**config.mk**
```make
export PLATFORM = asap7
export DESIGN_NAME = reg_bank_dumper
export DESIGN_NICKNAME = d
export VERILOG_FILES = /design/src/rtl/reg_bank_dumper_pkg.sv /design/src/rtl/reg_bank_dumper_serializer.sv /design/src/rtl/reg_bank_dumper.sv
export SDC_FILE = /design/constraint.sdc
export NUM_CORES = 1
export LEC_CHECK = 0
export ABC_AREA = 1
export BUFFER_PORTS_ARGS = -buffer_cell BUFx2_ASAP7_75t_R
export CELL_PAD_IN_SITES_DETAIL_PLACEMENT = 1
export CELL_PAD_IN_SITES_GLOBAL_PLACEMENT = 1
export CORE_UTILIZATION = 40
export CORNER = TC
export DETAILED_ROUTE_END_ITERATION = 16
export PLACE_DENSITY = 0.88
export SKIP_CTS_REPAIR_TIMING = 1
export SYNTH_ARGS = -nofsm -noshare
export SYNTH_HDL_FRONTEND = slang
export SYNTH_SLANG_ARGS = --single-unit
```
**constraint.sdc**
```tcl
# times in ps, capacitances in fF
create_clock -name i_clock -period 322 [get_ports i_clock]
set_input_delay 16.1 -clock i_clock [delete_from_list [all_inputs] [get_ports i_clock]]
set_output_delay 16.1 -clock i_clock [all_outputs]
set_load 5 [all_outputs]
```
**src/rtl/reg_bank_dumper_pkg.sv**
```systemverilog
// Shared definitions for the register bank dumper: FSM state encoding and
// byte-serialization sizing helpers.
package reg_bank_dumper_pkg;

    typedef enum logic [1:0] {
        ST_IDLE = 2'd0,
        ST_LOAD = 2'd1,
        ST_SEND = 2'd2,
        ST_DONE = 2'd3
    } dump_state_t;

    localparam int DEFAULT_DATA_WIDTH = 32;
    localparam int BYTES_PER_WORD     = DEFAULT_DATA_WIDTH / 8;
    localparam int BYTE_CNT_W         = (BYTES_PER_WORD > 1) ? $clog2(BYTES_PER_WORD) : 1;

    // Byte-counter width for an arbitrary word width (never narrower than 1 bit).
    function automatic int byte_cnt_width(input int data_width);
        int bpw;
        bpw = data_width / 8;
        return (bpw > 1) ? $clog2(bpw) : 1;
    endfunction

endpackage

```
**src/rtl/reg_bank_dumper_serializer.sv**
```systemverilog
// Word-to-byte serializer: captures one word on load and presents it MSB
// byte first over a valid/ready handshake. o_last flags the transfer of the
// final byte so the sequencer can react on the same edge.
module word_byte_serializer
    import reg_bank_dumper_pkg::*;
#(
    parameter int DATA_WIDTH = DEFAULT_DATA_WIDTH
) (
    input  logic                  i_clock,
    input  logic                  i_reset,
    input  logic                  i_load,
    input  logic [DATA_WIDTH-1:0] i_word,
    input  logic                  i_ready,
    output logic [7:0]            o_byte,
    output logic                  o_valid,
    output logic                  o_last
);

    localparam int BPW   = DATA_WIDTH / 8;
    localparam int CNT_W = byte_cnt_width(DATA_WIDTH);

    logic [DATA_WIDTH-1:0] shreg;
    logic [CNT_W-1:0]      byte_cnt;
    logic                  xfer;

    assign xfer   = o_valid && i_ready;
    assign o_byte = shreg[DATA_WIDTH-1 -: 8];
    assign o_last = xfer && (byte_cnt == CNT_W'(BPW - 1));

    // Snapshot the word on load, then shift one byte out per accepted transfer.
    always_ff @(posedge i_clock) begin
        if (i_reset) begin
            shreg    <= '0;
            byte_cnt <= '0;
            o_valid  <= 1'b0;
        end else if (i_load) begin
            shreg    <= i_word;
            byte_cnt <= '0;
            o_valid  <= 1'b1;
        end else if (xfer) begin
            shreg <= shreg << 8;
            if (o_last) begin
                byte_cnt <= '0;
                o_valid  <= 1'b0;
            end else begin
                byte_cnt <= byte_cnt + 1'b1;
            end
        end
    end

endmodule

```
**src/rtl/reg_bank_dumper.sv**
```systemverilog
// Register bank dumper: walks the bank read port over addresses
// 0..N_REGS-1 and streams every word MSB byte first to the debug TX path.
module reg_bank_dumper
    import reg_bank_dumper_pkg::*;
#(
    parameter int DATA_WIDTH = 32,
    parameter int N_REGS     = 32,
    parameter int ADDR_WIDTH = 5
) (
    input  logic                  i_clock,
    input  logic                  i_reset,
    input  logic                  i_start,
    output logic [ADDR_WIDTH-1:0] o_rd_addr,
    input  logic [DATA_WIDTH-1:0] i_rd_data,
    output logic [7:0]            o_tx_data,
    output logic                  o_tx_valid,
    input  logic                  i_tx_ready,
    output logic                  o_busy,
    output logic                  o_done
);

    localparam logic [ADDR_WIDTH-1:0] LAST_ADDR = ADDR_WIDTH'(N_REGS - 1);

    dump_state_t state;
    logic        load;
    logic        word_sent;

    // The serializer captures i_rd_data during the single LOAD cycle only.
    assign load = (state == ST_LOAD);

    word_byte_serializer #(
        .DATA_WIDTH(DATA_WIDTH)
    ) u_serializer (
        .i_clock (i_clock),
        .i_reset (i_reset),
        .i_load  (load),
        .i_word  (i_rd_data),
        .i_ready (i_tx_ready),
        .o_byte  (o_tx_data),
        .o_valid (o_tx_valid),
        .o_last  (word_sent)
    );

    // Dump sequencer: owns the address walk and the busy/done indications.
    always_ff @(posedge i_clock) begin
        if (i_reset) begin
            state     <= ST_IDLE;
            o_rd_addr <= '0;
            o_busy    <= 1'b0;
            o_done    <= 1'b0;
        end else begin
            o_done <= 1'b0;
            case (state)
                ST_IDLE: begin
                    o_rd_addr <= '0;
                    if (i_start) begin
                        state  <= ST_LOAD;
                        o_busy <= 1'b1;
                    end
                end
                ST_LOAD: begin
                    state <= ST_SEND;
                end
                ST_SEND: begin
                    if (word_sent) begin
                        if (o_rd_addr == LAST_ADDR) begin
                            state  <= ST_DONE;
                            o_busy <= 1'b0;
                            o_done <= 1'b1;
                        end else begin
                            o_rd_addr <= o_rd_addr + 1'b1;
                            state     <= ST_LOAD;
                        end
                    end
                end
                ST_DONE: begin
                    // A start request here is deliberately dropped.
                    state     <= ST_IDLE;
                    o_rd_addr <= '0;
                end
                default: begin
                    state <= ST_IDLE;
                end
            endcase
        end
    end

endmodule

```
==> impl_metrics.ini, run 1 <==
[status]
run_status = completed

[logic_synthesis]
synthCells = 255
ys_ff_latch = 44
synth-main-ff-cell = DFFHQNx1
synth_compound_area_share_pct = 29.5
netlist_area_um2 = 32.7
yosys.area_share.adder_pct = 0
syn_nets = 291
synth.avg_cell_area_um2 = 0.128
synth_xor_xnor_area_share_pct = 0.490
ys_seq_area_share_pct = 39.2
ys_warn_count = 1
synth_comb_area_leader = compound AO/OA/AOI/OAI gates
async_flop_share_pct = 0
yosysUniqueCellTypes = 22
synth-simple-area-share_pct = 19.3

[global_routing]
grt_pass1_wl_um = 986
grt_overflow_total = 0
grt_use_total_pct = 6.16
grt_pass1_vias = 2214
grt_max_degree = 33

[setup_path]
end_kind = flop
critical_path_class = flop to flop
critPathMaxFanout = 24
cp.arrival_ps = 324
critPathLaunchType = flop
worst_ep_required_time_ps = 362

[route]
num_vias = 2505
postRouteAntennaNets = 0
drc = 0
vias_per_cell = 5.87
drtIter0Drc = 21
drt-total-wl_um = 723
drtPass1Iterations = 2
wl_per_cell_um = 1.69

[die]
initial_core_util_pct = 41.0
rows = 33
coreArea_um2 = 79.9
die-area_um2 = 122
die_h_um = 11.0
num_io_pins = 52
die_w_um = 11.0

[timing]
hold_viol = 0
finalSetupViolCount = 0
holdWs_ps = 4.64
fmax_ghz = 3.53
min_period_ps = 284
worst_pin_slew_ps = 147
final.setup.tns_ps = 0
finClkSkew_ps = 6.25
timing.final.crit_share_pct = 88.0
grt_setup_unrepaired = no
maxSlewViolCount = 0
maxSlewHeadroom_pct = 54.2

[layout]
final_cell_mix = BUFx2, INVx1, DFFHQNx1, NAND2x1, AOI22x1
fill_cells = 565
area_growth_pct = 30.3
antennaDiodeCount = 0
final_common_cell = BUFx2
drive_above_1_share_pct = 41.3
nets = 396

[clock_tree]
cts_buffer_depth = 2
clk_pin_slew_ps = 40
htreeDepth = 2
cts_tree = done
cts_buffers = 5
cts_root_buffer = BUFx2
cts.sinks = 44
clk-insertion-delay-late_ps = 58

[place]
place.gp.congestion = 0.514
port_buffers = 51
post-dp-hpwl_um = 440

[hold_path]
hp-class = primary input to flop

[pwr]
powerDensity_nw_per_um2 = 9810
leakage_uw = 0.0360
ir_worst_vdd_mv = 3.22

[run]
maxCapViolations = 0
[worst paths after layout]
check | to | startpoint | slack (ps) | depth (start not counted)
max | u_serializer.shreg[17]$_SDFFE_PP0P_ | state[1]$_SDFFE_PP0P_ | 38 | 5
min | u_serializer.byte_cnt[0]$_SDFFE_PP0P_ | i_tx_ready | 5 | 4
max reg2reg | u_serializer.shreg[17]$_SDFFE_PP0P_ | state[1]$_SDFFE_PP0P_ | 38 | 5
min reg2reg | u_serializer.shreg[10]$_SDFFE_PP0P_ | u_serializer.shreg[2]$_SDFFE_PP0P_ | 65 | 3
[sequential cells by signal (all words and copies together), names as in the netlist]
signal                 count
u_serializer.byte_cnt      2
o_done                     1
u_serializer.o_valid       1
u_serializer.shreg        32
state                      2
o_rd_addr                  5
o_busy                     1
[where the power goes]
group | internal [µW] | switching [µW]
registers | 183 | 6.53
logic | 45.9 | 80.9
clock network | 47.4 | 54.4
[cells in the mapped netlist, types with 4 or more instances]
master    number  area, µm²
INVx1         44       1.92
AOI21x1       30       3.50
NOR2x1        17       1.49
OAI21x1        5      0.583
INVx2          4      0.233
OA21x2         8      0.816
NAND2x1       32       2.80
AOI22x1       32       4.67
BUFx2         15       1.09
NOR2x2         6      0.875
BUFx3          5      0.437
AND3x1         4      0.350
DFFHQNx1      44       12.8
[stage by stage]
step	setup slack, ps	power [µW]	area, µm²	utilization, %	instances
6_report	38.5	418	42.6	53.4	427
3_5_place_dp	53.9	310	37.0	46.3	354
5_1_grt	24.5	429	42.6	53.4	427
2_1_floorplan	89.8	295	32.7	-	255
4_1_cts	44.2	403	37.9	47.4	362
3_3_place_gp	58.1	308	37.0	46.3	354
[routing by layer]
metal	wire length, µm	up-vias	GRT usage [%]
M7	0	-	0
M6	0	0	0
M5	40	0	2.76
M4	39	39	2.37
M3	377	111	11.4
M2	266	1335	13.8
M1	-	1020	-
[area by class of cell]
| type | instances | area, µm² | area share, % |
|---|---|---|---|
| well taps | 66 | 1.92 | 4.51 |
| flip-flops and latches | 44 | 12.8 | 30.1 |
| clock buffers | 8 | 0.889 | 2.09 |
| inverters | 49 | 2.25 | 5.27 |
| multi-input cells | 142 | 16.1 | 37.8 |
| repair buffers | 118 | 8.63 | 20.2 |
[worst max-delay path: stages (launching register included)]
cell and delay, ps:
DFFHQNx1 75, INVx2 21, NOR2x2 38, NOR2x2 83, AOI22x1 27, AOI21x1 18
[kinds of logic (layout without fill, tap and decap cells)]
kind of cell	count (synthesis)	count (layout)
AOI/OAI and AO/OA	76	76
xor gates and xnor gates	1	1
buffers and inverters	69	175
DFF	44	44
and+or+nand+nor	65	65
No activity file was read; power rests on OpenSTA's default activity.
==> inputs of run 2 (changes only) <==
- CORE_MARGIN: default -> 1.2
- CORE_UTILIZATION: 40 -> 43
- GPL_TIMING_DRIVEN: default -> 0
- PLACE_DENSITY: 0.88 -> 0.93
==> impl_metrics.ini, run 2 (synthesis results as in run 1) <==
[timing]
min_period_ps = 265
final.setup.tns_ps = 0
worst_pin_slew_ps = 69.1
timing.final.crit_share_pct = 82.2
maxSlewHeadroom_pct = 78.4
grt_setup_unrepaired = no
finalSetupViolCount = 0
finClkSkew_ps = 5.64
holdWs_ps = 5.38
maxSlewViolCount = 0
hold_viol = 0
fmax_ghz = 3.78

[route]
vias_per_cell = 5.95
wl_per_cell_um = 1.93
drt-total-wl_um = 854
num_vias = 2628
drc = 0
drtIter0Drc = 30
postRouteAntennaNets = 0
drtPass1Iterations = 3

[die]
die_h_um = 11.1
die_w_um = 11.1
initial_core_util_pct = 45.2
coreArea_um2 = 72.3
die-area_um2 = 124
rows = 31
num_io_pins = 52

[global_routing]
grt_pass1_vias = 2252
grt_max_degree = 15
grt_overflow_total = 0
grt_pass1_wl_um = 1030
grt_use_total_pct = 6.50

[layout]
final_cell_mix = BUFx2, INVx1, DFFHQNx1, NAND2x1, AOI22x1
stdcell_count = 442
regMostFlops = u_serializer.shreg
drive_above_1_share_pct = 44.2
multiInputGateArea_um2 = 16.1
reg_top3 = u_serializer.shreg x32, o_rd_addr x5
fill_cells = 580
ff_latch_area_um2 = 12.8
largest_reg_flops = 32
area_growth_pct = 35.7
final_common_cell = BUFx2
nets = 415
antennaDiodeCount = 0

[clock_tree]
cts.sinks = 44
cts_buffer_depth = 2
clk_pin_slew_ps = 42
cts_tree = done
cts_root_buffer = BUFx2
htreeDepth = 2
cts_buffers = 5
clk-insertion-delay-late_ps = 58

[setup_path]
critPathLaunchType = flop
critPathBufInv = 3
reg2regPathDepth = 7
cp.depth = 7
end_kind = flop
critical_path_class = flop to flop
cp_slowest_stage_delay_ps = 76
worst_ep_required_time_ps = 365
critPathMaxFanout = 10
crit_path_top_delay_cell = DFFHQNx1
cpMostUsedCell = INVx2
cp.arrival_ps = 308
path_delay_family = buffers and inverters
cp_cell_sequence = INVx2 -> NOR2x2 -> INVx2 -> AND2x4 -> BUFx3 -> AOI22x1 -> NOR2x1

[pwr]
powerDensity_nw_per_um2 = 10500
leakage_uw = 0.0388
ir_worst_vdd_mv = 3.78

[place]
port_buffers = 51
place.gp.congestion = 0.533
post-dp-hpwl_um = 496
placedCellCount = 368

[run]
maxCapViolations = 0

[status]
run_status = completed

[hold_path]
hp-class = primary input to flop
hold_depth = 4
[run 2: changes by cell type in the layout (fill, tap and decap cells not counted)]
cell,change
BUFx3,+3
BUFx24,+2
BUFx2,+16
BUFx10,-2
[run 2: per-stage QoR]
stage / utilization [%] / power [µW] / setup slack, ps / area, µm²
global placement: 52.9 / 316 / 76.4 / 38.2
finish: 61.4 / 468 / 57.4 / 44.4
floorplan: - / 295 / 89.8 / 32.7
global route: 61.4 / 479 / 50.1 / 44.4
CTS: 54.8 / 452 / 67.0 / 39.6
detailed placement: 52.9 / 318 / 72.8 / 38.2
[run 2: worst paths after layout]
path                                           start                               endpoint  slack [ps]
setup / recovery               state[1]$_SDFFE_PP0P_     u_serializer.shreg[6]$_SDFFE_PP0P_          57
hold / removal                            i_tx_ready  u_serializer.byte_cnt[0]$_SDFFE_PP0P_           5
setup reg to reg               state[1]$_SDFFE_PP0P_     u_serializer.shreg[6]$_SDFFE_PP0P_          57
hold reg to reg   u_serializer.shreg[8]$_SDFFE_PP0P_    u_serializer.shreg[16]$_SDFFE_PP0P_          66
[run 2: layout make-up]
| type | instances | area share, % |
|---|---|---|
| multi-input cells | 142 | 36.3 |
| flip-flops and latches | 44 | 28.9 |
| repair buffers | 117 | 19.2 |
| inverters | 49 | 5.06 |
| well taps | 62 | 4.07 |
| plain buffers | 20 | 3.45 |
| clock buffers | 8 | 3.05 |
[run 2: tightest hold or removal path: cells and delay by family]
family	cells	cell delay [ps]
simple gates	3	48
buf+inv	1	17
[run 2: metal layers]
metal  vias to the layer above  global-route usage [%]  wire length [µm]
M1                        1058                       -                 -
M2                        1421                    13.3               285
M3                         114                    13.0               481
M4                          35                    2.24                47
M5                           0                    3.16                41
M6                           0                       0                 0
M7                           -                       0                 0
[run 2: where the power goes]
group          leakage (µW)  internal, µW  switching (µW)
sequential          0.00976           183            7.05
combinational        0.0272          52.7            85.0
clock               0.00191          82.9            57.7
total                0.0388           318             150
==> inputs of run 3 (changes only) <==
- CORE_UTILIZATION: 43 -> 39
- PLACE_DENSITY: 0.93 -> 0.9
- clock period: 322 -> 220 ps (I/O delays scaled with it)
==> impl_metrics.ini, run 3 (synthesis results as in run 1) <==
[status]
run_status = complete, but fails checks
violations = negative hold slack, negative setup slack

[layout]
reg_top3 = u_serializer.shreg x32, o_rd_addr x5
antennaDiodeCount = 0
final_common_cell = BUFx2
ff_latch_area_um2 = 12.9
regMostFlops = u_serializer.shreg
multiInputGateArea_um2 = 17.3
nets = 450
stdcell_area_um2 = 49.5
fill_cells = 625
largest_reg_flops = 32
final_cell_mix = BUFx2, INVx1, DFFHQNx1, AOI22x1, AOI21x1
drive_above_1_share_pct = 53.4
area_growth_pct = 51.2

[clock_tree]
cts_tree = done
clk-insertion-delay-late_ps = 58
cts_root_buffer = BUFx2
clk_pin_slew_ps = 47
cts_buffer_depth = 2
htreeDepth = 2
cts_buffers = 5
cts.sinks = 44

[route]
drc = 0
drt-total-wl_um = 898
drtIter0Drc = 24
m3WireLength_um = 461
drtPass1Iterations = 4
vias_per_cell = 5.81
m2_length_um = 338
num_vias = 2790
m4_length_um = 50
wl_per_cell_um = 1.87
postRouteAntennaNets = 0

[timing]
holdWs_ps = -0.578
grt_setup_unrepaired = yes
min_period_ps = 233
hold_viol = 1
finalSetupViolCount = 37
worst_pin_slew_ps = 66.0
maxSlewViolCount = 0
timing.final.crit_share_pct = 106
finClkSkew_ps = 6.85
fmax_ghz = 4.29
final.setup.tns_ps = -229
maxSlewHeadroom_pct = 79.4
finalWorstSetupSlack_ps = -13.3

[die]
die_h_um = 11.6
rows = 33
num_io_pins = 52
die_w_um = 11.6
die-area_um2 = 134
coreArea_um2 = 80.8
initial_core_util_pct = 40.5

[pwr]
powerDensity_nw_per_um2 = 13500
ir_worst_vdd_mv = 3.56
leakage_uw = 0.0481

[setup_path]
end_kind = flop
cp_slowest_stage_delay_ps = 68
r2r_slack_ps = -13
cp.arrival_ps = 277
worst_ep_required_time_ps = 264
cpMostUsedCell = NOR2x2
critPathLaunchType = flop
reg2regPathDepth = 7
timing.rr.start = u_serializer.byte_cnt[0]$_SDFFE_PP0P_
cp_cell_sequence = INVx1 -> NAND2x1 -> NOR2x2 -> OAI21x1 -> NOR2x2 -> BUFx3 -> AOI21x1
critical_path_class = flop to flop
r2r-end = o_rd_addr[0]$_SDFFE_PP0P_
crit_path_top_delay_cell = DFFHQNx1
critPathMaxFanout = 5

[global_routing]
grt_pass1_vias = 2226
grt_use_total_pct = 5.59
grt_pass1_wl_um = 994
grt_max_degree = 14
grt_overflow_total = 0

[hold_path]
hp-start = i_rd_data[6]
hold_depth = 5
hold_end = u_serializer.shreg[6]$_SDFFE_PP0P_
hp-class = primary input to flop

[place]
post-dp-hpwl_um = 481
port_buffers = 51
place.gp.congestion = 0.517
place_area_um2 = 39.4

[run]
maxCapViolations = 0
-- run 3: cell count changes in the layout (fill, tap and decap cells not counted), moves of 2 or more --
cell	delta
BUFx12f	+6
BUFx24	-2
BUFx3	+20
BUFx6f	+8
DFFHQNx1	-2
DFFHQNx2	+2
INVx3	+2
NAND2x1	-16
NAND2x2	+16
-- run 3: worst max-delay path, delay by kind of cell (launching register included) --
kind / cells / cell delay (ps)
buffers and inverters: 2 / 41
AO/OA/AOI/OAI: 2 / 41
AND/OR/NAND/NOR: 3 / 71
flip-flops: 1 / 68
-- run 3: metal layers --
layer  part of all wire [%]  GRT usage, %  vias up
M1                        -             -     1127
M2                       38          12.4     1496
M3                       51          10.4      130
M4                      5.6          2.07       37
M5                      5.2          2.63        0
M6                        0             0        0
M7                        0             0        -
-- run 3: layout make-up --
type,count,share of cell area (%)
Buffer,20,4.54
Clock buffer,5,0.737
Clock inverter,2,0.295
Inverter,49,4.63
Multi-Input combinational cell,143,35.0
Sequential cell,44,26.0
Tap cell,66,3.89
Timing Repair Buffer,151,25.0
-- run 3: worst max path at each step --
stage | to | slack [ps] | from
CTS | o_rd_addr[3]$_SDFFE_PP0P_ | -32 | state[1]$_SDFFE_PP0P_
finish | o_rd_addr[0]$_SDFFE_PP0P_ | -13 | u_serializer.byte_cnt[0]$_SDFFE_PP0P_
detailed placement | o_rd_addr[2]$_SDFFE_PP0P_ | -25 | state[1]$_SDFFE_PP0P_
global placement | o_rd_addr[2]$_SDFFE_PP0P_ | -23 | state[1]$_SDFFE_PP0P_
floorplan | o_rd_addr[0]$_SDFFE_PP0P_ | -9 | u_serializer.o_valid$_SDFFE_PP0P_
global route | o_rd_addr[0]$_SDFFE_PP0P_ | -23 | u_serializer.byte_cnt[0]$_SDFFE_PP0P_
-- run 3: report_power, final --
group | total (µW) | internal, µW | switching, µW
Sequential | 277 | 268 | 9.40
Combinational | 283 | 133 | 149
Clock | 107 | 27.2 | 80.0
-- run 3: through the flow --
step | hold WS [ps] | util (%) | std cells | setup slack (ps) | total power (µW)
after floorplan | 17.9 | - | 255 | -8.83 | 451
after global placement | 36.6 | 48.8 | 372 | -22.7 | 481
after detailed placement | 37.2 | 48.8 | 372 | -25.0 | 484
after CTS | -31.0 | 49.4 | 379 | -32.4 | 578
after global routing | -1.14 | 61.2 | 480 | -23.1 | 687
final | -0.578 | 61.2 | 480 | -13.3 | 667
